Note: the PDK is modified. The flow below ran on ASAP7 with modified .lib files, in which the cells' delays, pin capacitances and power were randomly rescaled. The results are therefore not those of the original ASAP7. The other PDK files (.lef, .gds, wire RC) are unchanged.

`src/rtl/mips_decode_exec.sv`:
```
`default_nettype none
// +------------------------------------------------------------------------+
// | mips_decode_exec: single-cycle MIPS IR, decoder, control unit and ALU  |
// | Revision 1.0                                                           |
// +------------------------------------------------------------------------+
module mips_decode_exec #(
  parameter int DATA_W = 32
) (
  input  logic              cpu_clk,
  input  logic              cpu_rst,
  input  logic              inst_load,
  input  logic [31:0]       inst_in,
  input  logic [DATA_W-1:0] rs_data,
  input  logic [DATA_W-1:0] rt_data,
  output logic [31:0]       inst,
  output logic [5:0]        decode_opcode,
  output logic [4:0]        decode_rs,
  output logic [4:0]        decode_rt,
  output logic [4:0]        decode_rd,
  output logic [4:0]        decode_shamt,
  output logic [5:0]        decode_funct,
  output logic [15:0]       decode_imm16,
  output logic [25:0]       decode_jmp_target,
  output logic [DATA_W-1:0] imm_ext,
  output logic              cpu_ctrl_reg_dst,
  output logic              cpu_ctrl_reg_write,
  output logic              cpu_ctrl_mem_to_reg,
  output logic              cpu_ctrl_mem_read,
  output logic              cpu_ctrl_mem_write,
  output logic              cpu_ctrl_mem_addr_src,
  output logic              cpu_ctrl_alu_src,
  output logic              cpu_ctrl_sign_expand,
  output logic              cpu_ctrl_branch,
  output logic              cpu_ctrl_jmp,
  output logic              cpu_ctrl_syscall,
  output logic [3:0]        cpu_ctrl_alu_ctrl,
  output logic [DATA_W-1:0] alu_out,
  output logic              alu_zero,
  output logic              alu_overflow,
  output logic              alu_carry
);

  localparam logic [3:0] c_alu_and = 4'h0;
  localparam logic [3:0] c_alu_or  = 4'h1;
  localparam logic [3:0] c_alu_add = 4'h2;
  localparam logic [3:0] c_alu_sub = 4'h6;
  localparam logic [3:0] c_alu_slt = 4'h7;

  localparam logic [5:0] c_op_rtype = 6'd0;
  localparam logic [5:0] c_op_j     = 6'd2;
  localparam logic [5:0] c_op_beq   = 6'd4;
  localparam logic [5:0] c_op_addi  = 6'd8;
  localparam logic [5:0] c_op_slti  = 6'd10;
  localparam logic [5:0] c_op_andi  = 6'd12;
  localparam logic [5:0] c_op_ori   = 6'd13;
  localparam logic [5:0] c_op_lw    = 6'd35;
  localparam logic [5:0] c_op_sw    = 6'd43;

  localparam logic [5:0] c_fn_syscall = 6'h0C;
  localparam logic [5:0] c_fn_add     = 6'h20;
  localparam logic [5:0] c_fn_sub     = 6'h22;
  localparam logic [5:0] c_fn_and     = 6'h24;
  localparam logic [5:0] c_fn_or      = 6'h25;
  localparam logic [5:0] c_fn_slt     = 6'h2A;

  logic [31:0] r_ir;

  always_ff @(posedge cpu_clk or posedge cpu_rst) begin
    if (cpu_rst) begin
      r_ir <= '0;
    end else if (inst_load) begin
      r_ir <= inst_in;
    end
  end

  assign inst              = r_ir;
  assign decode_opcode     = r_ir[31:26];
  assign decode_rs         = r_ir[25:21];
  assign decode_rt         = r_ir[20:16];
  assign decode_rd         = r_ir[15:11];
  assign decode_shamt      = r_ir[10:6];
  assign decode_funct      = r_ir[5:0];
  assign decode_imm16      = r_ir[15:0];
  assign decode_jmp_target = r_ir[25:0];

  // Unsupported opcodes/functs fall through the defaults and behave as a NOP.
  always_comb begin
    cpu_ctrl_reg_dst      = 1'b0;
    cpu_ctrl_reg_write    = 1'b0;
    cpu_ctrl_mem_to_reg   = 1'b0;
    cpu_ctrl_mem_read     = 1'b0;
    cpu_ctrl_mem_write    = 1'b0;
    cpu_ctrl_mem_addr_src = 1'b0;
    cpu_ctrl_alu_src      = 1'b0;
    cpu_ctrl_sign_expand  = 1'b0;
    cpu_ctrl_branch       = 1'b0;
    cpu_ctrl_jmp          = 1'b0;
    cpu_ctrl_syscall      = 1'b0;
    cpu_ctrl_alu_ctrl     = c_alu_add;
    case (decode_opcode)
      c_op_rtype: begin
        case (decode_funct)
          c_fn_add, c_fn_sub, c_fn_and, c_fn_or, c_fn_slt: begin
            cpu_ctrl_reg_dst   = 1'b1;
            cpu_ctrl_reg_write = 1'b1;
            case (decode_funct)
              c_fn_sub: cpu_ctrl_alu_ctrl = c_alu_sub;
              c_fn_and: cpu_ctrl_alu_ctrl = c_alu_and;
              c_fn_or:  cpu_ctrl_alu_ctrl = c_alu_or;
              c_fn_slt: cpu_ctrl_alu_ctrl = c_alu_slt;
              default:  cpu_ctrl_alu_ctrl = c_alu_add;
            endcase
          end
          c_fn_syscall: cpu_ctrl_syscall = 1'b1;
          default: ;
        endcase
      end
      c_op_lw: begin
        cpu_ctrl_alu_src      = 1'b1;
        cpu_ctrl_sign_expand  = 1'b1;
        cpu_ctrl_mem_read     = 1'b1;
        cpu_ctrl_mem_to_reg   = 1'b1;
        cpu_ctrl_reg_write    = 1'b1;
        cpu_ctrl_mem_addr_src = 1'b1;
      end
      c_op_sw: begin
        cpu_ctrl_alu_src      = 1'b1;
        cpu_ctrl_sign_expand  = 1'b1;
        cpu_ctrl_mem_write    = 1'b1;
        cpu_ctrl_mem_addr_src = 1'b1;
      end
      c_op_beq: begin
        cpu_ctrl_branch      = 1'b1;
        cpu_ctrl_sign_expand = 1'b1;
        cpu_ctrl_alu_ctrl    = c_alu_sub;
      end
      c_op_j: cpu_ctrl_jmp = 1'b1;
      c_op_addi, c_op_slti: begin
        cpu_ctrl_alu_src     = 1'b1;
        cpu_ctrl_sign_expand = 1'b1;
        cpu_ctrl_reg_write   = 1'b1;
        cpu_ctrl_alu_ctrl    = (decode_opcode == c_op_slti) ? c_alu_slt : c_alu_add;
      end
      c_op_andi, c_op_ori: begin
        cpu_ctrl_alu_src   = 1'b1;
        cpu_ctrl_reg_write = 1'b1;
        cpu_ctrl_alu_ctrl  = (decode_opcode == c_op_ori) ? c_alu_or : c_alu_and;
      end
      default: ;
    endcase
  end

  assign imm_ext = cpu_ctrl_sign_expand ? {{(DATA_W-16){decode_imm16[15]}}, decode_imm16}
                                        : {{(DATA_W-16){1'b0}}, decode_imm16};

  logic [DATA_W-1:0] w_in1;
  logic [DATA_W-1:0] w_in2;
  logic [DATA_W:0]   w_sum;
  logic [DATA_W:0]   w_diff;
  logic              w_add_ov;
  logic              w_sub_ov;
  logic              w_lt;

  assign w_in1 = rs_data;
  assign w_in2 = cpu_ctrl_alu_src ? imm_ext : rt_data;

  assign w_sum    = {1'b0, w_in1} + {1'b0, w_in2};
  assign w_diff   = {1'b0, w_in1} + {1'b0, ~w_in2} + (DATA_W+1)'(1);
  assign w_add_ov = (w_in1[DATA_W-1] == w_in2[DATA_W-1]) && (w_sum[DATA_W-1] != w_in1[DATA_W-1]);
  assign w_sub_ov = (w_in1[DATA_W-1] != w_in2[DATA_W-1]) && (w_diff[DATA_W-1] != w_in1[DATA_W-1]);
  // The difference's sign is inverted exactly when the subtraction overflows.
  assign w_lt     = w_diff[DATA_W-1] ^ w_sub_ov;

  always_comb begin
    alu_out      = '0;
    alu_carry    = 1'b0;
    alu_overflow = 1'b0;
    case (cpu_ctrl_alu_ctrl)
      c_alu_add: begin
        alu_out      = w_sum[DATA_W-1:0];
        alu_carry    = w_sum[DATA_W];
        alu_overflow = w_add_ov;
      end
      c_alu_sub: begin
        alu_out      = w_diff[DATA_W-1:0];
        alu_carry    = w_diff[DATA_W];
        alu_overflow = w_sub_ov;
      end
      c_alu_and: alu_out = w_in1 & w_in2;
      c_alu_or:  alu_out = w_in1 | w_in2;
      c_alu_slt: alu_out = {{(DATA_W-1){1'b0}}, w_lt};
      default: ;
    endcase
  end

  assign alu_zero = (alu_out == '0);

endmodule
`default_nettype wire

```
`config.mk`:
```
export PLATFORM = asap7
export DESIGN_NAME = mips_decode_exec
export DESIGN_NICKNAME = d
export VERILOG_FILES = /design/src/rtl/mips_decode_exec.sv
export SDC_FILE = /design/constraint.sdc
export NUM_CORES = 1
export LEC_CHECK = 0
export BUFFER_PORTS_ARGS = -buffer_cell BUFx2_ASAP7_75t_R
export CORE_ASPECT_RATIO = 1.4
export CORE_UTILIZATION = 50
export CORNER = WC
export CTS_CLUSTER_DIAMETER = 8
export DETAILED_ROUTE_END_ITERATION = 7
export PLACE_DENSITY = 0.79
export SYNTH_ARGS = -nofsm -noshare
export SYNTH_HDL_FRONTEND = slang
export SYNTH_SLANG_ARGS = --single-unit
export WC_NLDM_LIB_FILES = /design/modified/asap7sc7p5t_AO_RVT_SS_nldm_211120.lib /design/modified/asap7sc7p5t_INVBUF_RVT_SS_nldm_220122.lib /design/modified/asap7sc7p5t_OA_RVT_SS_nldm_211120.lib /design/modified/asap7sc7p5t_SIMPLE_RVT_SS_nldm_211120.lib /design/modified/asap7sc7p5t_SEQ_RVT_SS_nldm_220123.lib
```
`constraint.sdc`:
```
# times in ps, capacitances in fF
create_clock -name cpu_clk -period 1516 [get_ports cpu_clk]
set_clock_uncertainty 15 [all_clocks]
set_input_delay 227.4 -clock cpu_clk [delete_from_list [all_inputs] [get_ports cpu_clk]]
set_output_delay 227.4 -clock cpu_clk [all_outputs]
set_load 5 [all_outputs]
```
`asap7_excerpts/config.mk`:
```
# Excerpt of asap7/config.mk
# A value set with ?= is a default, which the design's own settings replace.
export DONT_USE_CELLS          = *x1p*_ASAP7* *xp*_ASAP7*
export DONT_USE_CELLS          += SDF* ICG*
export MIN_ROUTING_LAYER       ?= M2
export MIN_CLK_ROUTING_LAYER   ?= M4
export MAX_ROUTING_LAYER       ?= M7
```
`asap7_excerpts/tech.lef`:
```
# Excerpt of asap7/lef/asap7_tech_1x_201209.lef
LAYER M2
  TYPE ROUTING ;
  DIRECTION HORIZONTAL ;
  WIDTH 0.018 ;
  PITCH 0.045 0.036 ;
END M2
LAYER M3
  TYPE ROUTING ;
  DIRECTION VERTICAL ;
  PITCH 0.036 ;
  WIDTH 0.018 ;
END M3
LAYER M4
  TYPE ROUTING ;
  DIRECTION HORIZONTAL ;
  PITCH 0.048 ;
  WIDTH 0.024 ;
END M4
LAYER M5
  TYPE ROUTING ;
  DIRECTION VERTICAL ;
  PITCH 0.048 ;
  WIDTH 0.024 ;
END M5
LAYER M6
  TYPE ROUTING ;
  DIRECTION HORIZONTAL ;
  PITCH 0.064 ;
  WIDTH 0.032 ;
END M6
LAYER M7
  TYPE ROUTING ;
  DIRECTION VERTICAL ;
  PITCH 0.064 ;
  WIDTH 0.032 ;
  TYPE ROUTING ;
  DIRECTION VERTICAL ;
END M7
# Excerpt of asap7/lef/asap7sc7p5t_28_R_1x_220121a.lef
SITE asap7sc7p5t
  CLASS CORE ;
  SIZE 0.054 BY 0.270 ;
END asap7sc7p5t
```
`asap7_excerpts/setRC.tcl`:
```
# Excerpt of asap7/setRC.tcl
# kohm/um and fF/um, for estimates until the routed wires are extracted.
set_layer_rc -layer M2 -resistance 4.62311E-02 -capacitance 1.84542E-01
set_layer_rc -layer M3 -resistance 3.63251E-02 -capacitance 1.53955E-01
set_layer_rc -layer M4 -resistance 2.03083E-02 -capacitance 1.89434E-01
set_layer_rc -layer M5 -resistance 1.93005E-02 -capacitance 1.71593E-01
set_layer_rc -layer M6 -resistance 1.18619E-02 -capacitance 1.76146E-01
set_layer_rc -layer M7 -resistance 1.25311E-02 -capacitance 1.47030E-01
set_wire_rc -signal -resistance 3.23151E-02 -capacitance 1.73323E-01
set_wire_rc -clock -resistance 5.13971E-02 -capacitance 1.44549E-01
```
`asap7_excerpts/modified/cells.lib`:
```
/* Modified .lib (not the original ASAP7 values) */
/* Excerpt of the modified library that the flow read. It holds, for a selection of cell families,
   the type with the most instances after synthesis of run 1. It also covers part of the worst setup
   path after layout of run 1. Some of that path's arcs have their delay table, with only the index
   points near the path's slews and loads. Of an arc's conditions, only those that set its delay on
   the path are kept. Further tables are examples, with their first few index points only. Units and
   nominal conditions, the same in each file, are given once. Everything else is left out. */
/* /design/modified/asap7sc7p5t_AO_RVT_SS_nldm_211120.lib (modified) */
library (asap7sc7p5t_AO_RVT_SS_nldm_211120) {
  delay_model : table_lookup;
  capacitive_load_unit (1,ff);
  leakage_power_unit : "1pW";
  time_unit : "1ps";
  voltage_unit : "1V";
  nom_voltage : 0.63;
  lu_table_template (delay_template_7x7_x1) {
    variable_1 : input_net_transition;
    variable_2 : total_output_net_capacitance;
  }
  power_lut_template (power_template_7x7_x1) {
    variable_1 : input_transition_time;
    variable_2 : total_output_net_capacitance;
  }
  cell (AO21x1_ASAP7_75t_R) {
    area : 0.08748;
    leakage_power () {
      value : 3941.06;
    }
    pin (Y) {
      direction : output;
      function : "(A1 * A2) + (B)";
      internal_power () {
        related_pin : "B";
        when : "(!A1 * !A2)";
        rise_power (power_template_7x7_x1) {
          index_1 ("5, 10");
          index_2 ("0.72, 1.44");
          values ( \
            "0.0883471, 0.0912453", \
            "0.085788, 0.0887983" \
          );
        }
      }
    }
    pin (A1) {
      direction : input;
      capacitance : 0.653423;
      rise_capacitance : 0.653423;
      fall_capacitance : 0.643966;
    }
    pin (A2) {
      direction : input;
      capacitance : 0.67088;
      rise_capacitance : 0.670578;
      fall_capacitance : 0.67088;
    }
    pin (B) {
      direction : input;
      capacitance : 0.672009;
      rise_capacitance : 0.667183;
      fall_capacitance : 0.672009;
    }
  }
  cell (AO221x2_ASAP7_75t_R) {
    area : 0.16038;
    pin (Y) {
      direction : output;
      function : "(A1 * A2) + (B1 * B2) + (C)";
      timing () {
        related_pin : "B1";
        timing_sense : positive_unate;
        timing_type : combinational;
        when : "(A1 * !A2 * B2 * !C)";
        cell_fall (delay_template_7x7_x1) {
          index_1 ("5, 10, 20");
          index_2 ("1.44, 2.88, 5.76");
          values ( \
            "38.8328, 43.6549, 51.2007", \
            "39.6952, 44.5107, 52.1093", \
            "41.3869, 46.21, 53.8036" \
          );
        }
      }
    }
    pin (A1) {
      direction : input;
      capacitance : 0.55434;
      rise_capacitance : 0.549038;
      fall_capacitance : 0.55434;
    }
    pin (A2) {
      direction : input;
      capacitance : 0.513805;
      rise_capacitance : 0.512926;
      fall_capacitance : 0.513805;
    }
    pin (B1) {
      direction : input;
      capacitance : 0.614128;
      rise_capacitance : 0.613749;
      fall_capacitance : 0.614128;
    }
    pin (B2) {
      direction : input;
      capacitance : 0.572247;
      rise_capacitance : 0.572247;
      fall_capacitance : 0.567433;
    }
    pin (C) {
      direction : input;
      capacitance : 0.568721;
      rise_capacitance : 0.56375;
      fall_capacitance : 0.568721;
    }
  }
}
/* /design/modified/asap7sc7p5t_INVBUF_RVT_SS_nldm_220122.lib (modified) */
library (asap7sc7p5t_INVBUF_RVT_SS_nldm_211120) {
  lu_table_template (delay_template_7x7_x1) {
    variable_1 : input_net_transition;
    variable_2 : total_output_net_capacitance;
  }
  power_lut_template (power_template_7x7_x1) {
    variable_1 : input_transition_time;
    variable_2 : total_output_net_capacitance;
  }
  cell (BUFx2_ASAP7_75t_R) {
    area : 0.0729;
    leakage_power () {
      value : 3036.3;
    }
    pin (Y) {
      direction : output;
      function : "A";
      timing () {
        related_pin : "A";
        timing_sense : positive_unate;
        timing_type : combinational;
        cell_rise (delay_template_7x7_x1) {
          index_1 ("10, 20");
          index_2 ("2.88, 5.76");
          values ( \
            "41.4295, 53.9547", \
            "46.0732, 58.7403" \
          );
        }
      }
      internal_power () {
        related_pin : "A";
        rise_power (power_template_7x7_x1) {
          index_1 ("5, 10");
          index_2 ("1.44, 2.88");
          values ( \
            "0.179384, 0.187554", \
            "0.176904, 0.1848" \
          );
        }
      }
    }
    pin (A) {
      direction : input;
      capacitance : 0.68884;
      rise_capacitance : 0.68884;
      fall_capacitance : 0.68867;
    }
  }
  cell (INVx11_ASAP7_75t_R) {
    area : 0.18954;
    pin (Y) {
      direction : output;
      function : "!A";
      timing () {
        related_pin : "A";
        timing_sense : negative_unate;
        timing_type : combinational;
        cell_rise (delay_template_7x7_x1) {
          index_1 ("20, 40, 80");
          index_2 ("5.76, 11.52");
          values ( \
            "18.6834, 24.3706", \
            "24.4126, 32.2533", \
            "31.6399, 42.6895" \
          );
        }
      }
    }
    pin (A) {
      direction : input;
      capacitance : 7.62398;
      rise_capacitance : 7.62398;
      fall_capacitance : 7.62044;
    }
  }
  cell (INVx1_ASAP7_75t_R) {
    area : 0.04374;
    leakage_power () {
      value : 1159.74;
    }
    pin (Y) {
      direction : output;
      function : "!A";
    }
    pin (A) {
      direction : input;
      capacitance : 0.752396;
      rise_capacitance : 0.752396;
      fall_capacitance : 0.751546;
    }
  }
}
/* /design/modified/asap7sc7p5t_OA_RVT_SS_nldm_211120.lib (modified) */
library (asap7sc7p5t_OA_RVT_SS_nldm_211120) {
  lu_table_template (delay_template_7x7_x1) {
    variable_1 : input_net_transition;
    variable_2 : total_output_net_capacitance;
  }
  cell (OA21x2_ASAP7_75t_R) {
    area : 0.10206;
    leakage_power () {
      value : 4716.84;
    }
    pin (Y) {
      direction : output;
      function : "(A1 * B) + (A2 * B)";
      timing () {
        related_pin : "A2";
        timing_sense : positive_unate;
        timing_type : combinational;
        cell_fall (delay_template_7x7_x1) {
          index_1 ("10, 20");
          index_2 ("1.44, 2.88, 5.76");
          values ( \
            "33.7604, 38.5251, 46.3452", \
            "36.2225, 40.9918, 48.8063" \
          );
        }
      }
    }
    pin (A1) {
      direction : input;
      capacitance : 0.641256;
      rise_capacitance : 0.635414;
      fall_capacitance : 0.641256;
    }
    pin (A2) {
      direction : input;
      capacitance : 0.678655;
      rise_capacitance : 0.678655;
      fall_capacitance : 0.677681;
    }
    pin (B) {
      direction : input;
      capacitance : 0.66451;
      rise_capacitance : 0.66451;
      fall_capacitance : 0.656934;
    }
  }
}
/* /design/modified/asap7sc7p5t_SIMPLE_RVT_SS_nldm_211120.lib (modified) */
library (asap7sc7p5t_SIMPLE_RVT_SS_nldm_211120) {
  lu_table_template (delay_template_7x7_x1) {
    variable_1 : input_net_transition;
    variable_2 : total_output_net_capacitance;
  }
  cell (AND3x1_ASAP7_75t_R) {
    area : 0.08748;
    leakage_power () {
      value : 2035.53;
    }
    pin (Y) {
      direction : output;
      function : "(A * B * C)";
    }
    pin (A) {
      direction : input;
      capacitance : 0.823002;
      rise_capacitance : 0.820569;
      fall_capacitance : 0.823002;
    }
    pin (B) {
      direction : input;
      capacitance : 0.766699;
      rise_capacitance : 0.766699;
      fall_capacitance : 0.752976;
    }
    pin (C) {
      direction : input;
      capacitance : 0.765514;
      rise_capacitance : 0.765514;
      fall_capacitance : 0.749139;
    }
  }
  cell (AND5x1_ASAP7_75t_R) {
    area : 0.11664;
    pin (Y) {
      direction : output;
      function : "(A * B * C * D * E)";
      timing () {
        related_pin : "E";
        timing_sense : positive_unate;
        timing_type : combinational;
        cell_rise (delay_template_7x7_x1) {
          index_1 ("20, 40");
          index_2 ("5.76, 11.52");
          values ( \
            "79.6827, 111.422", \
            "82.4154, 114.163" \
          );
        }
      }
    }
    pin (A) {
      direction : input;
      capacitance : 0.721536;
      rise_capacitance : 0.718916;
      fall_capacitance : 0.721536;
    }
    pin (B) {
      direction : input;
      capacitance : 0.649629;
      rise_capacitance : 0.649629;
      fall_capacitance : 0.63544;
    }
    pin (C) {
      direction : input;
      capacitance : 0.647643;
      rise_capacitance : 0.647643;
      fall_capacitance : 0.630923;
    }
    pin (D) {
      direction : input;
      capacitance : 0.647211;
      rise_capacitance : 0.647211;
      fall_capacitance : 0.631421;
    }
    pin (E) {
      direction : input;
      capacitance : 0.704241;
      rise_capacitance : 0.704241;
      fall_capacitance : 0.68501;
    }
  }
  cell (MAJx2_ASAP7_75t_R) {
    area : 0.13122;
    leakage_power () {
      value : 5865.62;
    }
    pin (Y) {
      direction : output;
      function : "(A * B) + (A * C) + (B * C)";
      timing () {
        related_pin : "A";
        timing_sense : positive_unate;
        timing_type : combinational;
        cell_rise (delay_template_7x7_x1) {
          index_1 ("5, 10, 20");
          index_2 ("1.44, 2.88");
          values ( \
            "27.5877, 32.7116", \
            "28.9148, 34.0244", \
            "31.6963, 36.7946" \
          );
        }
      }
    }
    pin (A) {
      direction : input;
      capacitance : 0.661497;
      rise_capacitance : 0.661157;
      fall_capacitance : 0.661497;
    }
    pin (B) {
      direction : input;
      capacitance : 1.24501;
      rise_capacitance : 1.23502;
      fall_capacitance : 1.24501;
    }
    pin (C) {
      direction : input;
      capacitance : 1.05032;
      rise_capacitance : 1.05032;
      fall_capacitance : 1.04829;
    }
  }
  cell (NAND2x1_ASAP7_75t_R) {
    area : 0.08748;
    leakage_power () {
      value : 1601.24;
    }
    pin (Y) {
      direction : output;
      function : "(!A) + (!B)";
      timing () {
        related_pin : "A";
        timing_sense : negative_unate;
        timing_type : combinational;
        cell_rise (delay_template_7x7_x1) {
          index_1 ("5, 10, 20");
          index_2 ("0.72, 1.44, 2.88");
          values ( \
            "12.6808, 16.7017, 24.5741", \
            "14.0737, 18.1291, 26.0342", \
            "17.0706, 21.1015, 29.0068" \
          );
        }
      }
    }
    pin (A) {
      direction : input;
      capacitance : 1.11913;
      rise_capacitance : 1.11913;
      fall_capacitance : 1.07983;
    }
    pin (B) {
      direction : input;
      capacitance : 1.11858;
      rise_capacitance : 1.11847;
      fall_capacitance : 1.11858;
    }
  }
  cell (NOR2x1_ASAP7_75t_R) {
    area : 0.08748;
    leakage_power () {
      value : 1650.09;
    }
    pin (Y) {
      direction : output;
      function : "(!A * !B)";
      timing () {
        related_pin : "A";
        timing_sense : negative_unate;
        timing_type : combinational;
        cell_rise (delay_template_7x7_x1) {
          index_1 ("20, 40, 80");
          index_2 ("0.72, 1.44");
          values ( \
            "20.4264, 25.6652", \
            "24.7482, 30.9784", \
            "29.8104, 37.7159" \
          );
        }
      }
    }
    pin (A) {
      direction : input;
      capacitance : 1.04363;
      rise_capacitance : 1.01353;
      fall_capacitance : 1.04363;
    }
    pin (B) {
      direction : input;
      capacitance : 1.06078;
      rise_capacitance : 1.06078;
      fall_capacitance : 1.05886;
    }
  }
  cell (OR3x1_ASAP7_75t_R) {
    area : 0.08748;
    leakage_power () {
      value : 1478.14;
    }
    pin (Y) {
      direction : output;
      function : "(A) + (B) + (C)";
    }
    pin (A) {
      direction : input;
      capacitance : 0.642539;
      rise_capacitance : 0.642539;
      fall_capacitance : 0.641674;
    }
    pin (B) {
      direction : input;
      capacitance : 0.597757;
      rise_capacitance : 0.590042;
      fall_capacitance : 0.597757;
    }
    pin (C) {
      direction : input;
      capacitance : 0.598366;
      rise_capacitance : 0.587913;
      fall_capacitance : 0.598366;
    }
  }
  cell (OR4x1_ASAP7_75t_R) {
    area : 0.10206;
    pin (Y) {
      direction : output;
      function : "(A) + (B) + (C) + (D)";
      timing () {
        related_pin : "D";
        timing_sense : positive_unate;
        timing_type : combinational;
        cell_fall (delay_template_7x7_x1) {
          index_1 ("40, 80");
          index_2 ("2.88, 5.76");
          values ( \
            "102.303, 123.871", \
            "109.526, 131.219" \
          );
        }
      }
    }
    pin (A) {
      direction : input;
      capacitance : 0.648166;
      rise_capacitance : 0.648166;
      fall_capacitance : 0.644869;
    }
    pin (B) {
      direction : input;
      capacitance : 0.59656;
      rise_capacitance : 0.589073;
      fall_capacitance : 0.59656;
    }
    pin (C) {
      direction : input;
      capacitance : 0.591848;
      rise_capacitance : 0.582598;
      fall_capacitance : 0.591848;
    }
    pin (D) {
      direction : input;
      capacitance : 0.614187;
      rise_capacitance : 0.60289;
      fall_capacitance : 0.614187;
    }
  }
  cell (TIEHIx1_ASAP7_75t_R) {
    area : 0.04374;
    leakage_power () {
      value : 1.37679;
    }
    pin (H) {
      direction : output;
      function : "1";
    }
  }
  cell (XNOR2x1_ASAP7_75t_R) {
    area : 0.17496;
    pin (Y) {
      direction : output;
      function : "(A * B) + (!A * !B)";
      timing () {
        related_pin : "B";
        timing_sense : negative_unate;
        timing_type : combinational;
        when : "!A";
        cell_fall (delay_template_7x7_x1) {
          index_1 ("10, 20, 40, 80");
          index_2 ("1.44, 2.88, 5.76, 11.52");
          values ( \
            "17.622, 24.6774, 38.4398, 65.6538", \
            "20.3527, 27.4464, 41.2093, 68.5108", \
            "25.0115, 32.8643, 46.8552, 74.0594", \
            "31.9966, 41.5476, 57.4966, 85.6584" \
          );
        }
      }
    }
    pin (A) {
      direction : input;
      capacitance : 2.11751;
      rise_capacitance : 2.09935;
      fall_capacitance : 2.11751;
    }
    pin (B) {
      direction : input;
      capacitance : 2.13092;
      rise_capacitance : 2.12216;
      fall_capacitance : 2.13092;
    }
  }
  cell (XNOR2x2_ASAP7_75t_R) {
    area : 0.16038;
    leakage_power () {
      value : 4624.74;
    }
    pin (Y) {
      direction : output;
      function : "(A * B) + (!A * !B)";
    }
    pin (A) {
      direction : input;
      capacitance : 1.37133;
      rise_capacitance : 1.37009;
      fall_capacitance : 1.37133;
    }
    pin (B) {
      direction : input;
      capacitance : 1.30536;
      rise_capacitance : 1.30536;
      fall_capacitance : 1.17594;
    }
  }
}
/* /design/modified/asap7sc7p5t_SEQ_RVT_SS_nldm_220123.lib (modified) */
library (asap7sc7p5t_SEQ_RVT_SS_nldm_220123) {
  lu_table_template (delay_template_7x7) {
    variable_1 : input_net_transition;
    variable_2 : total_output_net_capacitance;
  }
  power_lut_template (passive_power_template_7x1) {
    variable_1 : input_transition_time;
  }
  cell (DFFASRHQNx1_ASAP7_75t_R) {
    area : 0.37908;
    leakage_power () {
      value : 6807.46;
    }
    pin (QN) {
      direction : output;
      function : "IQN";
      timing () {
        related_pin : "CLK";
        timing_sense : non_unate;
        timing_type : rising_edge;
        cell_fall (delay_template_7x7) {
          index_1 ("20, 40, 80, 160");
          index_2 ("1.44, 2.88, 5.76");
          values ( \
            "100.943, 115.999, 137.777", \
            "108.262, 123.328, 145.091", \
            "119.977, 135.044, 156.829", \
            "136.582, 151.644, 173.432" \
          );
        }
      }
    }
    pin (CLK) {
      direction : input;
      capacitance : 0.564177;
      rise_capacitance : 0.564177;
      fall_capacitance : 0.563415;
      internal_power () {
        when : "(!D * !RESETN * !SETN * !QN)";
        rise_power (passive_power_template_7x1) {
          index_1 ("5, 10");
          values ( \
            "0.384205, 0.38136" \
          );
        }
      }
    }
    pin (D) {
      direction : input;
      capacitance : 0.686154;
      rise_capacitance : 0.686154;
      fall_capacitance : 0.678201;
    }
    pin (RESETN) {
      direction : input;
      capacitance : 0.915233;
      rise_capacitance : 0.915233;
      fall_capacitance : 0.911386;
    }
    pin (SETN) {
      direction : input;
      capacitance : 1.33433;
      rise_capacitance : 1.33433;
      fall_capacitance : 1.33367;
    }
    ff (IQN,IQNN) {
      clear : "!SETN";
      clocked_on : "CLK";
      next_state : "!D";
      preset : "!RESETN";
    }
  }
}
```
(results with the modified .lib)
### Use of the excerpt's cells after synthesis of run 1

Cells by type:

| cell | number | area (um^2) |
|---|---|---|
| BUFx2 | 188 | 13.705 |
| AO21x1 | 152 | 13.297 |
| INVx1 | 152 | 6.648 |
| NAND2x1 | 111 | 9.710 |
| OA21x2 | 86 | 8.777 |
| AND3x1 | 83 | 7.261 |
| XNOR2x2 | 46 | 7.377 |
| NOR2x1 | 41 | 3.587 |
| MAJx2 | 40 | 5.249 |
| OR3x1 | 36 | 3.149 |
| DFFASRHQNx1 | 32 | 12.131 |
| OR4x1 | 16 | 1.633 |
| AND5x1 | 12 | 1.400 |
| XNOR2x1 | 3 | 0.525 |
| AO221x2 | 2 | 0.321 |
| TIEHIx1 | 1 | 0.044 |
| types not in the excerpt (37) | 495 | 62.738 |
| total | 1,496 | 157.551 |

### Worst setup path after layout of run 1, arc by arc

Loads are pin plus wire capacitance. Wire resistance can move a delay away from a plain table lookup.

| start of the path | value |
|---|---|
| path kind | register to output |
| clock arrival at the launching flip-flop | 114.8 ps |

Arcs:

| cell | arc | transitions | input wire delay (ps) | input slew (ps) | fanout | load capacitance (fF) | cell delay (ps) | output arrival (ps) |
|---|---|---|---|---|---|---|---|---|
| DFFASRHQNx1 | CLK to QN | rise to fall | 0.0 | 48.9 | 3 | 2.84 | 125.4 | 240.2 |
| OR2x2 | A to Y | fall to fall | 0.2 | 63.4 | 3 | 2.14 | 66.3 | 306.7 |
| OR4x2 | C to Y | fall to fall | 0.2 | 28.8 | 2 | 2.34 | 101.3 | 408.1 |
| OA21x2 | B to Y | fall to fall | 0.2 | 42.6 | 5 | 13.39 | 60.8 | 469.1 |
| INVx11 | A to Y | fall to rise | 2.5 | 73.4 | 6 | 7.76 | 33.9 | 505.5 |
| BUFx24 | A to Y | rise to rise | 0.6 | 42.2 | 41 | 42.60 | 61.5 | 567.6 |
| AO21x2 | A1 to Y | rise to rise | 33.5 | 119.2 | 3 | 4.86 | 48.0 | 649.1 |
| XNOR2x1 | B to Y | rise to fall | 0.4 | 35.6 | 4 | 3.64 | 35.2 | 684.7 |
| OR4x1 | D to Y | fall to fall | 0.4 | 59.7 | 3 | 3.30 | 108.9 | 793.9 |
| OR3x1 | A to Y | fall to fall | 0.3 | 64.5 | 2 | 1.77 | 80.4 | 874.7 |
| OR2x2 | B to Y | fall to fall | 0.3 | 39.8 | 1 | 0.75 | 54.8 | 929.7 |
| OA21x2 | A2 to Y | fall to fall | 0.1 | 19.2 | 4 | 4.69 | 45.3 | 975.1 |
| XOR2x2 | B to Y | fall to fall | 0.6 | 32.4 | 1 | 0.69 | 47.5 | 1,023.2 |
| AO221x2 | B1 to Y | fall to fall | 0.1 | 16.0 | 2 | 2.07 | 42.8 | 1,066.0 |
| NOR2x1 | A to Y | fall to rise | 0.1 | 22.4 | 1 | 0.79 | 21.5 | 1,087.6 |
| AND5x1 | E to Y | rise to rise | 0.1 | 23.6 | 1 | 1.48 | 56.6 | 1,144.2 |
| AND5x2 | D to Y | rise to rise | 0.1 | 29.5 | 1 | 0.78 | 51.5 | 1,195.8 |
| BUFx2 | A to Y | rise to rise | 0.1 | 18.1 | 1 | 5.14 | 54.9 | 1,250.8 |

| end of the path | value |
|---|---|
| data arrival time | 1,251.2 ps |
| required time | 1,273.6 ps |
| slack | 22.4 ps |

(results with the modified .lib)
==> results.md, run 1 <==
- Max VDD drop: between 0.5 and 0.6 mV
- Post-Place Setup Slack: between 90 and 100 ps
- Fraction of layout cells with a size suffix above 1: between 40 and 50%
- Min Hold Slack: 115.7 ps
- R2R Setup Slk: 1132 ps
- Clk network pwr share: ~7.1%
- Worst endpoint required time: roughly 1300 ps
- Proportion of synthesized chip area in sequential cells: 7.699%
- Netlist area before placement: 157.6 sq um
- Outcome: finished, final reports clean
- Max Slew Vio Count: 0
- Sinks on Clock Net: 32
- Kind of launch point of the worst setup path: flop
- Maximum achievable frequency: between 600 and 700 MHz
- FF+latch count, synth: 32
- Post-layout minimum cycle time: roughly 1500 ps
- TritonCTS clock tree: done
- Number of detailed-routing iterations run before antenna repair: 4
- Relative contribution of combinational cells to total power: 79.3%
- Routed via count divided by cell count: about 8.5
- Max Root-Sink Buffers: 2
- Proportion of register bits with asynchronous set or reset after synthesis: 100.0%
- Cell leakage power: ~3300 nW
- Reg power frac: a little over an eighth
- Die X-Extent: between 15 and 20 um
- Total of buffers placed on input and output ports: approximately 290
- Clock-pin slew on the worst setup and hold paths: ~49 ps
- Number of H-tree branching levels: 2
- Max-Slew Margin vs Limit: between 10% and 20%
- Start of the worst register-to-register path: inst[1]$_DFFE_PP0P_
- Switching Share: a little under half
- Cell type contributing the most total cell area after synthesis: BUFx2_ASAP7_75t_R
- M3 Resource Use GR: between 30% and 40%
- Most used standard cells in the synthesized netlist: BUFx2_ASAP7_75t_R (188), AO21x1_ASAP7_75t_R (152), INVx1_ASAP7_75t_R (152)
- Depth of the worst register-to-register path: 2
- Detail Route M3 WL: approximately 2.4 mm
- Synthesized area per cell: 0.1053 sq um
- Number of maximum-capacitance constraint violations: 0
- Most frequently used cell type in the post-synthesis netlist: BUFx2_ASAP7_75t_R
- Largest net degree at the start of global routing: 44
- Inserted Clock Buffers: 5
- Final ANT Viol Nets: 0
- DPL Wire Length: roughly 3.7 mm
- Startpoint of the most critical hold path: inst[18]$_DFFE_PP0P_
- Top-Level Pins: 287
- Routed length on M4: 679 um
- Global-route track usage on M2: between 20 and 30%
- Final cycle utilization of the critical path: a little over nine tenths
- Final estimated routing congestion in global placement: 0.6537
- Capture point of the worst reg-to-reg path: inst[1]$_DFFE_PP0P_
- Signed area change from the synthesized netlist to the final layout: 10.59%
- Number of instances in the synthesized netlist: ~1500
- Sum of routed wire segments on M2: 1.373 mm
- Area of the core: roughly 310 sq um
- Highest-utilization routing layer at the global route stage: M3
- Max FFs per register: 32
- Power Dens Cells: approximately 1500 nW/um^2
- Top cells by area in the synthesized netlist: BUFx2_ASAP7_75t_R (8.7%), AO21x1_ASAP7_75t_R (8.4%), DFFASRHQNx1_ASAP7_75t_R (7.7%)
- Crit-path max FO: between 40 and 50
- FP Rows: 77
- Pin slew with the least headroom to its limit: 271.5 ps
- Setup crit end kind: primary output
- Cell-internal power: ~130 uW
- Die boundary height: 23.00 um
- Vias in the first global route: about 14000
- Number of cells on the worst hold path: 2
- Clock latency reported for the late side of the worst-skew pair: around 110 ps
- Type of the tightest min-delay check: flop to flop
- Wirelength per Cell: roughly 2.6 um
- Total GRT Usage: roughly 14%
- RSZ-0062 raised after global routing: no
- Total detailed-routing wirelength: approximately 4.7 mm
- Antenna fix cells: 0
- Initial Utilization: roughly half
- Filler-free cell count of the finished design: about 1800
- Wire length of the first global-routing pass: ~7.0 mm
- Number of different library cells in the post-synthesis netlist: 53
- Residual DRC: 0
- Global routing M4 resource utilization: under 10%
- Number of DRC markers after the initial detailed-route iteration: 397
- Hold worst-path end: inst[18]$_DFFE_PP0P_
- Synth top area share: 8.699%
- Final standard cell utilization of the core: 56.03%
- Congestion Overflow GR: 0
- Setup ws final: between 20 and 25 ps
- Main flop type after synthesis: DFFASRHQNx1_ASAP7_75t_R
- Worst path arrival time: ~1300 ps
- Clk Tree Root Cell: BUFx4_ASAP7_75t_R
- Die ar.: just under 400 sq um
- Total via count in the routed design: 15467
- Final hold violation count: 0
- Total of warnings raised by yosys: 1
- Setup violations, final: 0
- Path type of the worst setup path: flop to primary output
- Total number of nets in the final design: about 1800
- Reported net switching power: roughly 120 uW
- Number of placed instances, taps included: ~1800
-- worst max-delay path, stage by stage (launching register included) --
cell	delay (ps)
DFFASRHQNx1_ASAP7_75t_R	125
OR2x2_ASAP7_75t_R	66
OR4x2_ASAP7_75t_R	101
OA21x2_ASAP7_75t_R	61
INVx11_ASAP7_75t_R	34
BUFx24_ASAP7_75t_R	61
AO21x2_ASAP7_75t_R	48
XNOR2x1_ASAP7_75t_R	35
OR4x1_ASAP7_75t_R	109
OR3x1_ASAP7_75t_R	80
OR2x2_ASAP7_75t_R	55
OA21x2_ASAP7_75t_R	45
XOR2x2_ASAP7_75t_R	48
AO221x2_ASAP7_75t_R	43
NOR2x1_ASAP7_75t_R	21
AND5x1_ASAP7_75t_R	57
AND5x2_ASAP7_75t_R	51
BUFx2_ASAP7_75t_R	55
-- layer usage --
layer,vias up,part of all wire (%)
M6,0,0
M5,0,5.7
M7,-,0
M4,267,14
M1,5601,-
M2,8118,29
M3,1481,51
-- timing repair --
item                       CTS  global route
setup endpoints to repair    3             3
hold endpoints to repair     0             0
resized for setup            2            18
hold buffers                 0             0
pin swaps                    2             2
setup buffers                8            12
cloned                       2             0
-- stage by stage --
stage | power, mW | instance area, sq um | TNS [ps]
detailed placement | 0.2378 | 170.9 | 0
global route | 0.2666 | 174.2 | 0
finish | 0.2604 | 174.2 | 0
floorplan | 0.2084 | 159.3 | -2.080
CTS | 0.2572 | 172.9 | 0
global placement | 0.2363 | 170.9 | 0
-- cells in the final DEF (no fill, tap or decap), types with 32 or more instances in the layout --
cell type                Yosys  layout
AND2x2_ASAP7_75t_R          76      76
AND3x1_ASAP7_75t_R          83      82
AND4x1_ASAP7_75t_R          39      39
AO21x1_ASAP7_75t_R         152     151
AO221x1_ASAP7_75t_R         36      36
BUFx2_ASAP7_75t_R          188     322
DFFASRHQNx1_ASAP7_75t_R     32      32
INVx1_ASAP7_75t_R          152     148
MAJx2_ASAP7_75t_R           40      40
NAND2x1_ASAP7_75t_R        111     110
NOR2x1_ASAP7_75t_R          41      41
OA211x2_ASAP7_75t_R         69      69
OA21x2_ASAP7_75t_R          86      86
OR2x2_ASAP7_75t_R           33      33
OR3x1_ASAP7_75t_R           36      34
TIEHIx1_ASAP7_75t_R          1      32
XNOR2x2_ASAP7_75t_R         46      46
-- cell type report --
cell class / count / area [sq um]
well taps: 154 / 4.491
tie cells: 33 / 1.443
clock buffers: 6 / 0.7144
repair buffers: 337 / 25.70
fillers: 1713 / 136.7
repair inverters: 1 / 0.08748
clock inverters: 2 / 0.1604
flip-flops and latches: 32 / 12.13
multi-input cells: 1096 / 122.3
inverters: 158 / 7.246
-- power groups by stage --
stage	Clock, mW	Combinational [mW]	Sequential, mW
detailed placement	0	0.201	0.0366
floorplan	0	0.172	0.0362
global route	0.0194	0.212	0.0355
global placement	0	0.200	0.0365
CTS	0.0187	0.203	0.0354
finish	0.0185	0.207	0.0354
-- worst max-delay path by stage --
stage                          from       end  slack, ps  cells past startpoint
5_1_grt        inst[31]$_DFFE_PP0P_  alu_zero        0.4                     17
2_1_floorplan  inst[30]$_DFFE_PP0P_  alu_zero         -2                     24
6_report       inst[31]$_DFFE_PP0P_  alu_zero         22                     17
4_1_cts        inst[31]$_DFFE_PP0P_  alu_zero          2                     17
3_3_place_gp   inst[27]$_DFFE_PP0P_  alu_zero        102                     16
3_5_place_dp   inst[27]$_DFFE_PP0P_  alu_zero         90                     16
-- kinds of logic after synthesis --
logic type | Yosys count | synth area share, %
flip-flops | 32 | 7.699
buffers and inverters | 366 | 14.72
adder cells (fa/ha/maj) | 42 | 3.591
other | 2 | 0.05552
AND/OR/NAND/NOR | 464 | 27.21
AO/OA/AOI/OAI | 529 | 40.49
XOR/XNOR | 61 | 6.237
Power figures use the tool's default switching activity.
==> run 2: changes to the inputs <==
BUFFER_PORTS_ARGS = -buffer_cell BUFx4_ASAP7_75t_R   (was -buffer_cell BUFx2_ASAP7_75t_R)
(results with the modified .lib)
==> run 2 against run 1 <==
Critical path depth rose by 3. Clock-buffer cell count unchanged. Routed wire length is 0.68% lower. Non-clock buffer count decreased by 11. First-iteration DRC count grew 4.0%. Sequential cell count did not move. Final cell count down 0.60%. Sequential power hardly changed. Largest cell class unchanged. Highest routed layer unchanged.
==> results.md, run 2 (synthesis results as in run 1) <==
- Outcome: finished, final reports clean
- Total GRT Usage: 13.83% (+0.050 points)
- Final ANT Viol Nets: 0 (unchanged)
- Initial Utilization: 50.66% (unchanged)
- Die ar.: 391.1 sq um (unchanged)
- Min Hold Slack: 115.9 ps (+0.2180 ps)
- Wirelength per Cell: 2.602 um (about the same)
- Inserted Clock Buffers: 5 (unchanged)
- R2R Setup Slk: 1111 ps (-21 ps)
- Cell leakage power: 3637 nW (+9.1%)
- Area of the core: 311.0 sq um (unchanged)
- Die boundary height: 23.00 um (unchanged)
- Clock-pin slew on the worst setup and hold paths: 49 ps (about the same)
- Routed via count divided by cell count: 8.411 (-1.1%)
- Final hold violation count: 0 (unchanged)
- TritonCTS clock tree: done
- Power Dens Cells: 1503 nW/um^2 (+0.54%)
- Path type of the worst setup path: flop to primary output
- DPL Wire Length: 3.755 mm (+0.18%)
- Worst path arrival time: 1257 ps (+6 ps)
- Total via count in the routed design: 15207 (-1.7%)
- Vias in the first global route: 13805 (+0.41%)
- Largest net degree at the start of global routing: 44 (unchanged)
- Commonest cells after routing, fill and taps aside: BUFx4_ASAP7_75t_R (291), AO21x1_ASAP7_75t_R (152), INVx1_ASAP7_75t_R (150), NAND2x1_ASAP7_75t_R (110), OA21x2_ASAP7_75t_R (86)
- Residual DRC: 0 (unchanged)
- Total number of nets in the final design: 1754 (-0.62%)
- Maximum achievable frequency: 666.7 MHz (-0.42%)
- Fraction of layout cells with a size suffix above 1: 46.43% (-0.59 points)
- Clk Tree Root Cell: BUFx4_ASAP7_75t_R
- Cell area after layout: 181.2 sq um (+4.0%)
- Kind of launch point of the worst setup path: flop
- Critical path origin: inst[31]$_DFFE_PP0P_
- Top-Level Pins: 287 (unchanged)
- Number of DRC markers after the initial detailed-route iteration: 413 (+4.0%)
- Number of maximum-capacitance constraint violations: 0 (unchanged)
- Post-detailed-placement cell area: 179.0 sq um (+4.7%)
- Final cycle utilization of the critical path: 98.93% (+0.41 points)
- Number of detailed-routing iterations run before antenna repair: 4 (unchanged)
- Sinks on Clock Net: 32 (unchanged)
- Type of the tightest min-delay check: flop to flop
- Max-Slew Margin vs Limit: 21.44% (+6.3 points)
- Worst endpoint required time: 1274 ps (about the same)
- Setup violations, final: 0 (unchanged)
- Post-layout minimum cycle time: 1500 ps (+6.249 ps)
- Max Root-Sink Buffers: 2 (unchanged)
- Congestion Overflow GR: 0 (unchanged)
- Total of buffers placed on input and output ports: 285 (unchanged)
- Pin slew with the least headroom to its limit: 251.4 ps (-20.08 ps)
- Die X-Extent: 17.00 um (unchanged)
- Number of H-tree branching levels: 2 (unchanged)
- Hold_buf cts: 0 (unchanged)
- Setup crit end kind: primary output
- Final standard cell utilization of the core: 58.27% (+2.2 points)
- Max FFs per register: 32 (unchanged)
- Final estimated routing congestion in global placement: 0.6542 (about the same)
- Signed area change from the synthesized netlist to the final layout: 15.02%
- Clock latency reported for the late side of the worst-skew pair: 115 ps (about the same)
- Max Slew Vio Count: 0 (unchanged)
- Startpoint of the most critical hold path: inst[23]$_DFFE_PP0P_
- Setup_tns: 0 ps (unchanged)
- FP Rows: 77 (unchanged)
- Start of the worst register-to-register path: inst[29]$_DFFE_PP0P_
- Crit-path max FO: 13 (-68%)
- Total detailed-routing wirelength: 4.704 mm (-0.68%)
- Wire length of the first global-routing pass: 7.038 mm (+0.30%)
- Max VDD drop: 0.6335 mV (+7.7%)
- Leading cell type in the layout, fill and taps excluded: BUFx4_ASAP7_75t_R
- Antenna fix cells: 0 (unchanged)
==> run 2: cell types whose count changed in the layout (fill, tap and decap cells not counted), moves of 2 or more <==
cell and delta:
INVx1_ASAP7_75t_R +2, INVx2_ASAP7_75t_R -2, BUFx4_ASAP7_75t_R +285, BUFx2_ASAP7_75t_R -295
==> run 2: what timing repair did <==
| item | 4_1_cts | 5_1_grt |
|---|---|---|
| setup endpoints to repair | 3 | 3 |
| pin swaps | 1 | 2 |
| gates resized for setup | 8 | 17 |
| setup buffers | 3 | 5 |
| gates cloned | 1 | 1 |
==> run 2: final timing paths <==
| path | end | cells after the start |
|---|---|---|
| max | alu_zero | 20 |
| min | inst[23]$_DFFE_PP0P_ | 2 |
| min in group asynchronous | inst[22]$_DFFE_PP0P_ | 2 |
| max reg2reg | inst[29]$_DFFE_PP0P_ | 3 |
| min reg2reg | inst[23]$_DFFE_PP0P_ | 2 |
| max in group asynchronous | inst[13]$_DFFE_PP0P_ | 2 |
==> run 2: layer usage <==
| metal | vias to the layer above | track usage (%) | routed length, um |
|---|---|---|---|
| M1 | 5579 | - | - |
| M2 | 7985 | 27.70 | 1393 |
| M3 | 1423 | 30.86 | 2447 |
| M4 | 220 | 3.987 | 653 |
| M5 | 0 | 4.051 | 210 |
| M6 | 0 | 0 | 0 |
| M7 | - | 0 | 0 |
==> run 2: power by group <==
part | internal (mW) | switching [mW] | total [mW]
registers | 0.0335 | 0.00200 | 0.0356
clock network | 0.00966 | 0.00869 | 0.0184
logic | 0.103 | 0.112 | 0.218
==> run 2: through the flow <==
step	power (mW)	cells	worst slack (ps)
2_1_floorplan	0.2084	1527	-2.080
3_5_place_dp	0.2516	1790	92.36
6_report	0.2724	1808	16.17
4_1_cts	0.2701	1802	4.377
3_3_place_gp	0.2505	1790	107.2
5_1_grt	0.2786	1808	-2.549
==> run 2: critical path, cell delays in order (launching register included) <==
cell                     delay, ps
DFFASRHQNx1_ASAP7_75t_R        125
OR2x2_ASAP7_75t_R               66
OR4x2_ASAP7_75t_R              100
OA21x2_ASAP7_75t_R              61
BUFx12f_ASAP7_75t_R             61
AO21x1_ASAP7_75t_R              30
AND2x2_ASAP7_75t_R              32
FAx1_ASAP7_75t_R                42
INVx1_ASAP7_75t_R               46
OR3x1_ASAP7_75t_R               80
AO31x2_ASAP7_75t_R              35
AND4x1_ASAP7_75t_R              33
OA31x2_ASAP7_75t_R              41
OA211x2_ASAP7_75t_R             51
AO21x1_ASAP7_75t_R              38
MAJx2_ASAP7_75t_R               42
MAJx2_ASAP7_75t_R               42
XOR2x2_ASAP7_75t_R              57
AOI211x1_ASAP7_75t_R            32
AND5x2_ASAP7_75t_R              56
BUFx4_ASAP7_75t_R               61
==> run 2: layout make-up <==
| cell class | count | area [sq um] |
|---|---|---|
| Fill cell | 1690 | 129.8 |
| Multi-Input combinational cell | 1096 | 122.2 |
| Timing Repair Buffer | 326 | 32.70 |
| Sequential cell | 32 | 12.13 |
| Inverter | 158 | 7.261 |
| Tap cell | 154 | 4.491 |
| Tie cell | 33 | 1.443 |
| Clock buffer | 6 | 0.7144 |
| Clock inverter | 2 | 0.1604 |
| Timing Repair inverter | 1 | 0.08748 |
